[config.mk]
export PLATFORM = asap7
export DESIGN_NAME = traffic_light_ctrl
export DESIGN_NICKNAME = d
export VERILOG_FILES = /design/src/rtl/traffic_light_ctrl.sv
export SDC_FILE = /design/constraint.sdc
export NUM_CORES = 1
export LEC_CHECK = 0
export BUFFER_PORTS_ARGS = -buffer_cell BUFx4_ASAP7_75t_R
export CAP_MARGIN = 5
export CELL_PAD_IN_SITES_DETAIL_PLACEMENT = 0
export CELL_PAD_IN_SITES_GLOBAL_PLACEMENT = 1
export CORE_MARGIN = 1
export CORE_UTILIZATION = 44
export CORNER = BC
export CTS_BUF_LIST = BUFx8_ASAP7_75t_R
export DETAILED_ROUTE_END_ITERATION = 7
export PLACE_DENSITY_LB_ADDON = 0.1
export SLEW_MARGIN = 20
export SYNTH_ARGS = -nofsm -noshare
export SYNTH_HDL_FRONTEND = slang
export SYNTH_SLANG_ARGS = --single-unit
[constraint.sdc]
# times in ps, capacitances in fF
create_clock -name clk -period 255 [get_ports clk]
set_input_delay 51 -clock clk [delete_from_list [all_inputs] [get_ports clk]]
set_output_delay 51 -clock clk [all_outputs]
set_load 5 [all_outputs]
[src/rtl/traffic_light_ctrl.sv]
// Two-road intersection controller with all-red clearance, pedestrian
// early-cut of green and a hold enable. Lamp encoding: RED=001,
// GREEN=010, YELLOW=100.
// Optional build macro FLASH_MODE_EN adds a blinking-yellow flash mode.
//
// state     | meaning
// ----------+-------------------------------------------
// ALLRED_A  | clearance before NS green, both roads red
// NS_GREEN  | NS green, EW red
// NS_YELLOW | NS yellow, EW red
// ALLRED_B  | clearance before EW green, both roads red
// EW_GREEN  | EW green, NS red
// EW_YELLOW | EW yellow, NS red
// FLASH     | both roads blink yellow (FLASH_MODE_EN only)
module traffic_light_ctrl #(
  parameter int GREEN_CYCLES     = 8,
  parameter int YELLOW_CYCLES    = 3,
  parameter int ALLRED_CYCLES    = 2,
  parameter int MIN_GREEN_CYCLES = 3,
  parameter int FLASH_CYCLES     = 4
) (
  input  logic       clk,
  input  logic       rst,
  input  logic       en,
  input  logic       ped_req,
  input  logic       flash,
  output logic [2:0] light_ns,
  output logic [2:0] light_ew,
  output logic       ped_walk,
  output logic [2:0] phase
);

  localparam logic [2:0] RED    = 3'b001;
  localparam logic [2:0] GREEN  = 3'b010;
  localparam logic [2:0] YELLOW = 3'b100;

  localparam int MAX_CYC = (GREEN_CYCLES > YELLOW_CYCLES) ?
                           ((GREEN_CYCLES > ALLRED_CYCLES) ? GREEN_CYCLES : ALLRED_CYCLES) :
                           ((YELLOW_CYCLES > ALLRED_CYCLES) ? YELLOW_CYCLES : ALLRED_CYCLES);
`ifdef FLASH_MODE_EN
  // The blink period is counted with the same dwell counter.
  localparam int MAX_DWELL = (2 * FLASH_CYCLES > MAX_CYC) ? 2 * FLASH_CYCLES : MAX_CYC;
`else
  localparam int MAX_DWELL = MAX_CYC;
  localparam int flash_cycles_unused = FLASH_CYCLES;
  logic flash_unused;
  assign flash_unused = flash;
`endif
  localparam int CW = $clog2(MAX_DWELL + 1);

  localparam logic [CW-1:0] G_LAST  = CW'(GREEN_CYCLES - 1);
  localparam logic [CW-1:0] Y_LAST  = CW'(YELLOW_CYCLES - 1);
  localparam logic [CW-1:0] AR_LAST = CW'(ALLRED_CYCLES - 1);
  localparam logic [CW-1:0] MG_LAST = CW'(MIN_GREEN_CYCLES - 1);
`ifdef FLASH_MODE_EN
  localparam logic [CW-1:0] F_HALF  = CW'(FLASH_CYCLES);
  localparam logic [CW-1:0] F_LAST  = CW'(2 * FLASH_CYCLES - 1);
`endif

  typedef enum logic [2:0] {
    ALLRED_A  = 3'd0,
    NS_GREEN  = 3'd1,
    NS_YELLOW = 3'd2,
    ALLRED_B  = 3'd3,
    EW_GREEN  = 3'd4,
    EW_YELLOW = 3'd5,
    FLASH     = 3'd6
  } state_t;

  state_t        state, state_nx;
  logic [CW-1:0] cnt, cnt_nx;
  logic          ped_pending, pend_nx;
  logic          walk_nx;
  logic [2:0]    ns_nx, ew_nx;
  logic          done;

  // State, counter, pedestrian latch and registered lamp decode.
  always_ff @(posedge clk) begin
    if (rst) begin
      state       <= ALLRED_A;
      cnt         <= '0;
      ped_pending <= 1'b0;
      ped_walk    <= 1'b0;
      light_ns    <= RED;
      light_ew    <= RED;
    end else begin
      state       <= state_nx;
      cnt         <= cnt_nx;
      ped_pending <= pend_nx;
      ped_walk    <= walk_nx;
      light_ns    <= ns_nx;
      light_ew    <= ew_nx;
    end
  end

  assign phase = state;

  // Next state, dwell counter, pedestrian handling and lamp decode.
  always_comb begin
    state_nx = state;
    cnt_nx   = cnt;
    walk_nx  = ped_walk;
    pend_nx  = ped_pending | ped_req;
    done     = 1'b0;

    case (state)
      ALLRED_A, ALLRED_B:   done = (cnt == AR_LAST);
      NS_GREEN, EW_GREEN:   done = (cnt == G_LAST) || (ped_pending && (cnt >= MG_LAST));
      NS_YELLOW, EW_YELLOW: done = (cnt == Y_LAST);
      default:              done = 1'b0;
    endcase

    if (en) begin
      if (done) begin
        case (state)
          ALLRED_A:  state_nx = NS_GREEN;
          NS_GREEN:  state_nx = NS_YELLOW;
          NS_YELLOW: state_nx = ALLRED_B;
          ALLRED_B:  state_nx = EW_GREEN;
          EW_GREEN:  state_nx = EW_YELLOW;
          default:   state_nx = ALLRED_A;
        endcase
        cnt_nx = '0;
        // The walk window covers exactly the clearance phase; a request
        // arriving on this same edge is kept for the next green.
        if (state_nx == ALLRED_A || state_nx == ALLRED_B) begin
          walk_nx = ped_pending;
          pend_nx = ped_req;
        end else begin
          walk_nx = 1'b0;
        end
      end else begin
        cnt_nx = cnt + 1'b1;
      end
    end

`ifdef FLASH_MODE_EN
    if (state == FLASH) begin
      pend_nx = 1'b0;
      walk_nx = 1'b0;
      cnt_nx  = cnt;
      if (en) begin
        state_nx = ALLRED_A;
        cnt_nx   = '0;
      end
    end
    if (en && flash) begin
      state_nx = FLASH;
      pend_nx  = 1'b0;
      walk_nx  = 1'b0;
      if (state == FLASH) cnt_nx = (cnt == F_LAST) ? '0 : cnt + 1'b1;
      else                cnt_nx = '0;
    end
    if (state == 3'd7) begin
`else
    if (state > EW_YELLOW) begin
`endif
      state_nx = ALLRED_A;
      cnt_nx   = '0;
      walk_nx  = 1'b0;
    end

    case (state_nx)
      NS_GREEN:  begin ns_nx = GREEN;  ew_nx = RED;    end
      NS_YELLOW: begin ns_nx = YELLOW; ew_nx = RED;    end
      EW_GREEN:  begin ns_nx = RED;    ew_nx = GREEN;  end
      EW_YELLOW: begin ns_nx = RED;    ew_nx = YELLOW; end
`ifdef FLASH_MODE_EN
      FLASH: begin
        ns_nx = (cnt_nx < F_HALF) ? YELLOW : 3'b000;
        ew_nx = ns_nx;
      end
`endif
      default:   begin ns_nx = RED;    ew_nx = RED;    end
    endcase
  end

endmodule

==> run metrics, run 1 <==
initial core utilization=0.461; Tmin final=231 ps; hold path depth=2; Slew headroom=0.793; remaining global-route overflow=0; commonest non-fill, non-tap cell in the layout=INVx1; layout cell share with drive strength beyond 1=0.387; die height=7.06 microns; sequential-to-total area share from yosys stat=0.389; sum of buffers and inverters on the critical path=0; final RePlAce weighted congestion=0.489; status=completed; Synth Cell Area=11.3 sq um; worst-margin pin slew=66.4 ps; Cell Chain, Critical Path=OA211x2, OR4x1, OAI22x1, AO21x2, AND5x1; initial detailed-routing violation count=17; DP Worst Slack=25.9 ps; Placed Area=13.6 sq um; Post-DP HPWL=141 microns; Reg-to-Reg Start=phase[2]; via count=840; Total Wirelength=186 microns; Final Hold Viols=0; Synth Net Count=94; Unique masters post-synth=30; Rows=18; Vias/cell=5.92; WP data required=279 ps; Slew Limit Fails=0; H-tree lvl count=1; Sink Count=15; hold path start=ped_req; Clock Latency Late Sink=33 ps; ant diodes=0; largest net degree at the start of global routing=11; Setup Buffers After CTS=0; Crit Path Class=reg2reg; WL per Instance=1.31 microns; Clock Pin Slew Worst Setup and Hold Paths=10 ps; Antenna Nets Post-Route=0; Yosys warnings=1; Peak VDD IR=5350 uV; unrepaired setup endpoints after global routing=no; reg2reg path depth=5; Root Buffer=BUFx8; hold_buf cts=0; Tot GR Track Use=0.0479; # setup viols final=0; Static Leak=9.41 nW; flop-to-flop setup slack=24 ps; RR Endpoint=light_ew[2]; Syn Area/Cell=0.126 sq um; Tcrit/Tclk final=0.906; first-pass GRT wire length=312 microns; post-synthesis cell count=89; Final TNS setup=0 ps; Critical-path top delay cell=DFFHQNx1; Residual DRC=0; Final Skew=1.11 ps; fmax=4.33 GHz; post-layout total power=228 uW; total length of routed M3 wires=82 microns; CTS tree=done; post_cts resized=0; crit-path max cell delay=61 ps; commonest cells after routing, fill and taps aside=16 x INVx1, 15 x DFFHQNx1, 13 x BUFx4, 8 x AND2x2, 6 x NAND2x1; Worst Hold Path EP=ped_pending; die area=49.8 sq um; number of top-level pins=15; crit-path leading delay family=compound AO/OA/AOI/OAI gates; CTS buffer count=3; WL M4=18 microns; vias in the first global route=750; #FFs+latches synth=15; area grow syn2layout=25.8%; Worst Setup End Kind=register; Die W=7.06 microns; clk buf depth=2; IO Port Bufs=13; PD cells=16100 mW/mm^2; core outline area=24.4 sq um; hold crit path type=in2reg; M2 wire length=79 microns; First-pass DRT Iterations=2; Nets=112; Worst Path Max Fanout=10; worst endpoint data arrival time=255 ps; CP Launch Type=register; Final WS setup=23.9 ps; final non-filler cell area=14.2 sq um; Max-cap violations=0
## registers in the layout, summed over array words and instances (netlist names)
register / cells
cnt: 4
light_ew: 3
ped_walk: 1
light_ns: 3
ped_pending: 1
phase: 3
## final cells by class
cell class	count	area (sq um)
clock buffer	3	0.525
clock inverter	1	0.0437
fill	143	10.2
inverter	18	0.889
multi-input combinational	54	5.77
sequential	15	4.37
tap	36	1.05
timing repair buffer	15	1.50
## report_power, final
group,leakage (nW),switching (mW),internal (mW)
registers,2.38,0.00476,0.0955
clock network,0.473,0.0297,0.0541
logic,6.56,0.0234,0.0201
total,9.41,0.0579,0.170
## worst register-to-register path: stages, from the launching register on
cell and delay, ps:
DFFHQNx1 61, OA211x2 45, OR4x1 28, OAI22x1 26, AO21x2 31, AND5x1 32
## kinds of logic (layout without fill, tap and decap cells)
group           count (synthesis)  in the layout  synth area share
compound gates                 20             20             0.211
simple gates                   32             32             0.273
flops                          15             15             0.389
buf+inv                        20             37            0.0984
xor+xnor                        2              2            0.0285
## layer usage
layer | up-vias | share of wire | track usage
M1 | 340 | - | -
M2 | 441 | 0.42 | 0.108
M3 | 49 | 0.44 | 0.0867
M7 | - | 0 | 0
M6 | 0 | 0 | 0
M4 | 10 | 0.097 | 0.0217
M5 | 0 | 0.032 | 0.0196
## synthesized netlist by cell type
master / count / area, sq um
AO21x1: 5 / 0.437
BUFx2: 1 / 0.0729
AOI211x1: 1 / 0.175
AND2x2: 8 / 0.700
OR3x2: 1 / 0.102
OR4x1: 1 / 0.102
INVx5: 1 / 0.102
OAI21x1: 1 / 0.117
INVx3: 1 / 0.0729
AND4x1: 2 / 0.204
AO21x2: 1 / 0.102
DFFHQNx1: 15 / 4.37
BUFx6f: 1 / 0.146
AND5x1: 4 / 0.467
OA21x2: 4 / 0.408
OR2x2: 1 / 0.0875
AOI221x1: 1 / 0.204
AO221x1: 2 / 0.292
XNOR2x2: 2 / 0.321
AOI22x1: 1 / 0.146
OAI22x1: 1 / 0.146
AND4x2: 1 / 0.117
AND3x1: 5 / 0.437
NAND2x1: 6 / 0.525
INVx2: 1 / 0.0583
INVx1: 15 / 0.656
OA211x2: 2 / 0.233
OR3x1: 2 / 0.175
AOI21x1: 1 / 0.117
NAND3x1: 1 / 0.160
## how the worst max path moves through the flow
stage / endpoint / from / cells past startpoint
global placement: light_ew[2] / phase[2] / 5
finish: light_ew[2] / phase[2] / 5
floorplan: light_ew[2] / phase[0] / 6
detailed placement: light_ew[2] / phase[2] / 5
global route: light_ew[2] / phase[2] / 5
CTS: light_ew[2] / phase[2] / 5
## stage by stage
stage | hold slack [ps] | utilization | std cells
floorplan | 50.9 | - | 89
global placement | 52.7 | 0.557 | 138
detailed placement | 53.6 | 0.557 | 138
CTS | 38.2 | 0.580 | 142
global route | 37.6 | 0.580 | 142
finish | 38.4 | 0.580 | 142
Note: power is estimated with default switching activity, not from simulation.
==> run 2: changes to the inputs <==
- CORE_UTILIZATION: 44 -> 40
- clock period: 255 -> 190 ps (I/O delays scaled with it)
==> run 2 against run 1 <==
The flow now finishes with violations (negative setup slack). Power is 48% higher. Critical path depth is 2 higher. Non-clock buffer count is 21 higher. Register-to-register slack worse by 29 ps. Worst hold slack worse by 13 ps. Sequential share of layout area is 4.3 points lower. Via count is 5.2% higher. Final cell count is 16% higher. Design area is 17% higher. Worst setup slack worse by 29 ps. Clock-buffer cell count stayed put. Core utilization is 3.6 points higher. Critical endpoint is now ped_walk. Largest power group unchanged. Highest routed layer unchanged.
==> run metrics, run 2 (synthesized netlist as in run 1, its figures left out) <==
status=complete, but fails checks (was completed); failing checks=negative setup slack; H-tree lvl count=1 (unchanged); worst-margin pin slew=34.7 ps (was 66.4 ps); Sink Count=15 (unchanged); die height=7.30 microns (was 7.06 microns); final non-filler cell area=16.5 sq um (was 14.2 sq um); number of flip-flops in the largest register=4 (unchanged); post-layout total power=336 uW (was 228 uW); hold_buf cts=0 (unchanged); Die W=7.30 microns (was 7.06 microns); WL M4=19 microns (was 18 microns); vias in the first global route=884 (was 750); initial detailed-routing violation count=22 (was 17); Final Hold Viols=0 (unchanged); layout cell share with drive strength beyond 1=0.535 (was 0.387); IO Port Bufs=13 (unchanged); PD cells=20300 mW/mm^2 (was 16100 mW/mm^2); reg2reg path depth=7 (was 5); initial core utilization=0.419 (was 0.461); remaining global-route overflow=0 (unchanged); fmax=5.13 GHz (was 4.33 GHz); Nets=133 (was 112); M2 wire length=81 microns (was 79 microns); Slew headroom=0.892 (was 0.793); CTS buffer count=3 (unchanged); flop-to-flop setup slack=-5 ps (was 24 ps); GR peak layer=M2 (unchanged); Tmin final=195 ps (was 231 ps); Tcrit/Tclk final=1.03 (was 0.906); Post-DP HPWL=157 microns (was 141 microns); Vias/cell=5.36 (was 5.92); Worst Path Max Fanout=4 (was 10); First-pass DRT Iterations=4 (was 2); Antenna Nets Post-Route=0 (unchanged); Residual DRC=0 (unchanged); ant diodes=0 (unchanged); Worst Setup End Kind=register (unchanged); core outline area=26.9 sq um (was 24.4 sq um); # setup viols final=5 (was 0); Max-cap violations=0 (unchanged); final RePlAce weighted congestion=0.472 (was 0.489); crit-path max cell delay=51 ps (was 61 ps); Worst Hold Path EP=ped_pending (unchanged); sum of buffers and inverters on the critical path=2 (was 0); number of top-level pins=15 (unchanged); Slew Limit Fails=0 (unchanged); CP Launch Type=register (unchanged); first-pass GRT wire length=370 microns (was 312 microns); area grow syn2layout=47.0% (was 25.8%); hold crit path type=in2reg (unchanged); Final Skew=1.46 ps (was 1.11 ps); commonest non-fill, non-tap cell in the layout=BUFx3 (was INVx1); crit-path leading delay family=simple AND/OR/NAND/NOR gates (was compound AO/OA/AOI/OAI gates); M4 GRT Util=0.0227 (was 0.0217); via count=884 (was 840); Static Leak=12.4 nW (was 9.41 nW); hold path start=ped_req (unchanged); Clock Latency Late Sink=34 ps (was 33 ps); Cell Chain, Critical Path=BUFx6f, OA21x2, OR4x1, OAI22x1, BUFx3, AND5x1, AO21x1 (was OA211x2, OR4x1, OAI22x1, AO21x2, AND5x1); commonest cells after routing, fill and taps aside=20 x BUFx3, 15 x INVx1, 13 x DFFHQNx1, 13 x BUFx4, 8 x AND2x2 (was 16 x INVx1, 15 x DFFHQNx1, 13 x BUFx4, 8 x AND2x2, 6 x NAND2x1); Util after Layout=0.616 (was 0.580); WL per Instance=1.28 microns (was 1.31 microns); Placed Area=14.9 sq um (was 13.6 sq um); GRT M3 Usage=0.112 (was 0.0867); WP data required=215 ps (was 279 ps); worst endpoint data arrival time=220 ps (was 255 ps); Critical-path top delay cell=DFFHQNx2 (was DFFHQNx1); largest net degree at the start of global routing=11 (unchanged); Final WS setup=-5.04 ps (was 23.9 ps); Total Wirelength=212 microns (was 186 microns); Biggest register=cnt (unchanged); Peak VDD IR=7470 uV (was 5350 uV); clk buf depth=2 (unchanged); RR Endpoint=ped_walk (was light_ew[2]); CTS tree=done (unchanged); Root Buffer=BUFx8 (unchanged); Rows=19 (was 18); Crit Path Class=reg2reg (unchanged); DP Worst Slack=-13.6 ps (was 25.9 ps); M2 Use GR=0.118 (was 0.108); Tot GR Track Use=0.0576 (was 0.0479); die area=53.3 sq um (was 49.8 sq um); Reg-to-Reg Start=phase[0] (was phase[2]); Clock Pin Slew Worst Setup and Hold Paths=11 ps (was 10 ps); unrepaired setup endpoints after global routing=yes (was no); total length of routed M3 wires=101 microns (was 82 microns); hold path depth=2 (unchanged)
[run 2: changes by cell type in the layout (fill, tap and decap cells not counted), moves of 2 or more]
cell      delta
BUFx3       +18
BUFx6f       +3
DFFHQNx1     -2
DFFHQNx2     +2
NAND2x1      -2
NAND2x2      +2
[run 2: metrics by stage]
| step | instances | hold slack (ps) | setup TNS (ps) |
|---|---|---|---|
| detailed placement | 153 | 52.5 | -79.0 |
| global placement | 153 | 52.5 | -75.8 |
| global route | 165 | 24.7 | -51.6 |
| CTS | 164 | 25.2 | -16.2 |
| floorplan | 89 | 43.6 | -104 |
| finish | 165 | 25.4 | -15.0 |
[run 2: cell type report]
cell class / instances / area [sq um]
multi-input combinational: 54 / 6.02
sequential: 15 / 4.40
timing repair buffer: 36 / 3.51
clock buffer: 3 / 0.525
tap: 38 / 1.11
inverter: 18 / 0.919
fill: 143 / 10.3
clock inverter: 1 / 0.0583
[run 2: power breakdown]
group          switching [mW]  internal [mW]  total [mW]
logic                  0.0406         0.0460      0.0866
clock network          0.0431         0.0731       0.116
registers             0.00468          0.128       0.133
[run 2: timing repair]
item                       CTS  global route
setup endpoints to repair   12            11
setup buffers                7             1
pin swaps                    8             6
gates resized for setup      5             0
[run 2: worst max-delay path by stage]
stage | start | to | slack (ps) | cells past startpoint
after global placement | phase[0] | light_ew[2] | -14 | 6
after floorplan | phase[0] | light_ew[2] | -22 | 6
after CTS | phase[0] | ped_walk | -5 | 7
after detailed placement | phase[0] | light_ew[2] | -14 | 6
after global routing | phase[0] | phase[2] | -11 | 8
final | phase[0] | ped_walk | -5 | 7
[run 2: layer usage]
layer,part of all wire,vias up
M4,0.090,12
M3,0.48,41
M5,0.047,0
M6,0,0
M1,-,381
M2,0.38,450
M7,0,-
==> run 3: changes to the inputs <==
--- a/config.mk
+++ b/config.mk
@@ -14,3 +14,3 @@
 export CORNER = BC
-export CTS_BUF_LIST = BUFx8_ASAP7_75t_R
+export CTS_BUF_LIST = BUFx4_ASAP7_75t_R
 export DETAILED_ROUTE_END_ITERATION = 7
--- a/constraint.sdc
+++ b/constraint.sdc
@@ -4,2 +4,2 @@
 set_output_delay 38 -clock clk [all_outputs]
-set_load 5 [all_outputs]
+set_load 0.5 [all_outputs]
==> run 3 against run 2 <==
Worst hold slack worse by 5.1 ps. Die area unchanged. The run still ends with negative setup slack unresolved. Clock-buffer cell count did not move. Final cell count unchanged. Worst setup slack worse by 3.9 ps. Global-route usage fell by 0.32 points. Combinational power down 2.3%. Clock skew up 0.64 ps. Critical path depth rose by 1.
==> run metrics, run 3 (synthesized netlist as in run 1, its figures left out) <==
via count=899 (was 884); hold crit path type=in2reg (unchanged); Final WS setup=-8.98 ps (was -5.04 ps); remaining global-route overflow=0 (unchanged); core outline area=26.9 sq um (unchanged); vias in the first global route=879 (was 884); flop-to-flop setup slack=-9 ps (was -5 ps); Tot GR Track Use=0.0544 (was 0.0576); Final Skew=2.09 ps (was 1.46 ps); commonest cells after routing, fill and taps aside=20 x BUFx3, 16 x BUFx4, 15 x INVx1, 13 x DFFHQNx1, 8 x AND2x2 (was 20 x BUFx3, 15 x INVx1, 13 x DFFHQNx1, 13 x BUFx4, 8 x AND2x2); CTS tree=done (unchanged); CP Launch Type=register (unchanged); area grow syn2layout=48.1% (was 47.0%); CTS buffer count=3 (unchanged); H-tree lvl count=1 (unchanged); Tcrit/Tclk final=1.05 (was 1.03); number of flip-flops in the largest register=4 (unchanged); Slew headroom=0.891 (was 0.892); failing checks=negative setup slack (unchanged); Placed Area=14.9 sq um (about the same); IO Port Bufs=13 (unchanged); dpl cells=153 (unchanged); clk buf depth=2 (unchanged); Post-DP HPWL=158 microns (was 157 microns); Peak VDD IR=6870 uV (was 7470 uV); layout cell share with drive strength beyond 1=0.551 (was 0.535); Rows=19 (unchanged); Die W=7.30 microns (unchanged); WL per Instance=1.33 microns (was 1.28 microns); largest net degree at the start of global routing=11 (unchanged); Sink Count=15 (unchanged); first-pass GRT wire length=357 microns (was 370 microns); unrepaired setup endpoints after global routing=yes (unchanged); post-route insts no fill=165 (unchanged); Root Buffer=BUFx4 (was BUFx8); Total Wirelength=219 microns (was 212 microns); initial core utilization=0.419 (unchanged); Worst Path Max Fanout=5 (was 4); Nets=133 (unchanged); PD cells=17900 mW/mm^2 (was 20300 mW/mm^2); Tmin final=199 ps (was 195 ps); First-pass DRT Iterations=2 (was 4); ant diodes=0 (unchanged); Crit Path Class=reg2reg (unchanged); Antenna Nets Post-Route=0 (unchanged); final RePlAce weighted congestion=0.472 (about the same); die height=7.30 microns (unchanged); Final Hold Viols=0 (unchanged); Residual DRC=0 (unchanged); number of top-level pins=15 (unchanged); worst-margin pin slew=35.0 ps (was 34.7 ps); Static Leak=12.3 nW (was 12.4 nW); Slew Limit Fails=0 (unchanged); Clock Latency Late Sink=38 ps (was 34 ps); Worst Setup End Kind=register (unchanged); Util after Layout=0.620 (was 0.616); Final TNS setup=-50.5 ps (was -15.0 ps); DP Worst Slack=-14.2 ps (was -13.6 ps); WP data required=221 ps (was 215 ps); die area=53.3 sq um (unchanged); final non-filler cell area=16.7 sq um (was 16.5 sq um); Clock Pin Slew Worst Setup and Hold Paths=15 ps (was 11 ps); worst endpoint data arrival time=230 ps (was 220 ps); # setup viols final=10 (was 5); initial detailed-routing violation count=5 (was 22); Biggest register=cnt (unchanged); fmax=5.03 GHz (was 5.13 GHz); Max-cap violations=0 (unchanged); Vias/cell=5.45 (was 5.36); commonest non-fill, non-tap cell in the layout=BUFx3 (unchanged); status=complete, but fails checks (unchanged)
run 3: cell count changes in the layout (fill, tap and decap cells not counted):
cell,previous run,this run
INVx4,1,0
INVx3,1,2
BUFx4,13,16
AND5x2,0,2
AND5x1,4,2
BUFx8,3,0
run 3: area by class of cell:
| class | count | area, sq um |
|---|---|---|
| clock buffer | 3 | 0.306 |
| tap | 38 | 1.11 |
| sequential | 15 | 4.40 |
| inverter | 18 | 0.904 |
| clock inverter | 1 | 0.0583 |
| multi-input combinational | 54 | 6.37 |
| timing repair buffer | 36 | 3.51 |
| fill | 147 | 10.2 |
run 3: final timing paths:
check,startpoint,endpoint,cells past startpoint
worst max-delay path,phase[0],light_ew[2],8
worst min-delay path,ped_req,ped_pending,2
worst max register to register,phase[0],light_ew[2],8
worst min register to register,cnt[2],cnt[2],2
run 3: timing repair:
item | CTS | global route
setup buffers | 7 | 1
endpoints found under the hold margin | 0 | 0
hold buffers | 0 | 0
gates resized for setup | 5 | 2
pin swaps | 10 | 10
setup endpoints to repair | 12 | 14
run 3: power by group:
part	total, mW	leakage [nW]	internal (mW)	switching, mW
clock	0.0815	0.261	0.0396	0.0420
combinational	0.0846	9.57	0.0471	0.0374
sequential	0.132	2.47	0.128	0.00473
run 3: stage by stage:
| step | hold WS (ps) | power (mW) |
|---|---|---|
| finish | 20.3 | 0.299 |
| global route | 19.0 | 0.307 |
| CTS | 20.0 | 0.295 |
| detailed placement | 53.3 | 0.204 |
| global placement | 52.5 | 0.203 |
| floorplan | 43.6 | 0.178 |
run 3: critical path, cell delays in order (launching register included):
cell      delay, ps
DFFHQNx2         53
BUFx3            20
BUFx3            13
NAND2x1           7
AO221x1          20
OAI22x1          17
BUFx3            20
NAND2x2          13
AND5x1           29
run 3: per-layer routing:
metal,global-route usage,up-vias,routed length [microns],part of all wire
M1,-,381,-,-
M2,0.123,471,93,0.42
M3,0.103,36,103,0.47
M4,0.0195,11,14,0.064
M5,0.0216,0,7,0.032
M6,0,0,0,0
M7,0,-,0,0
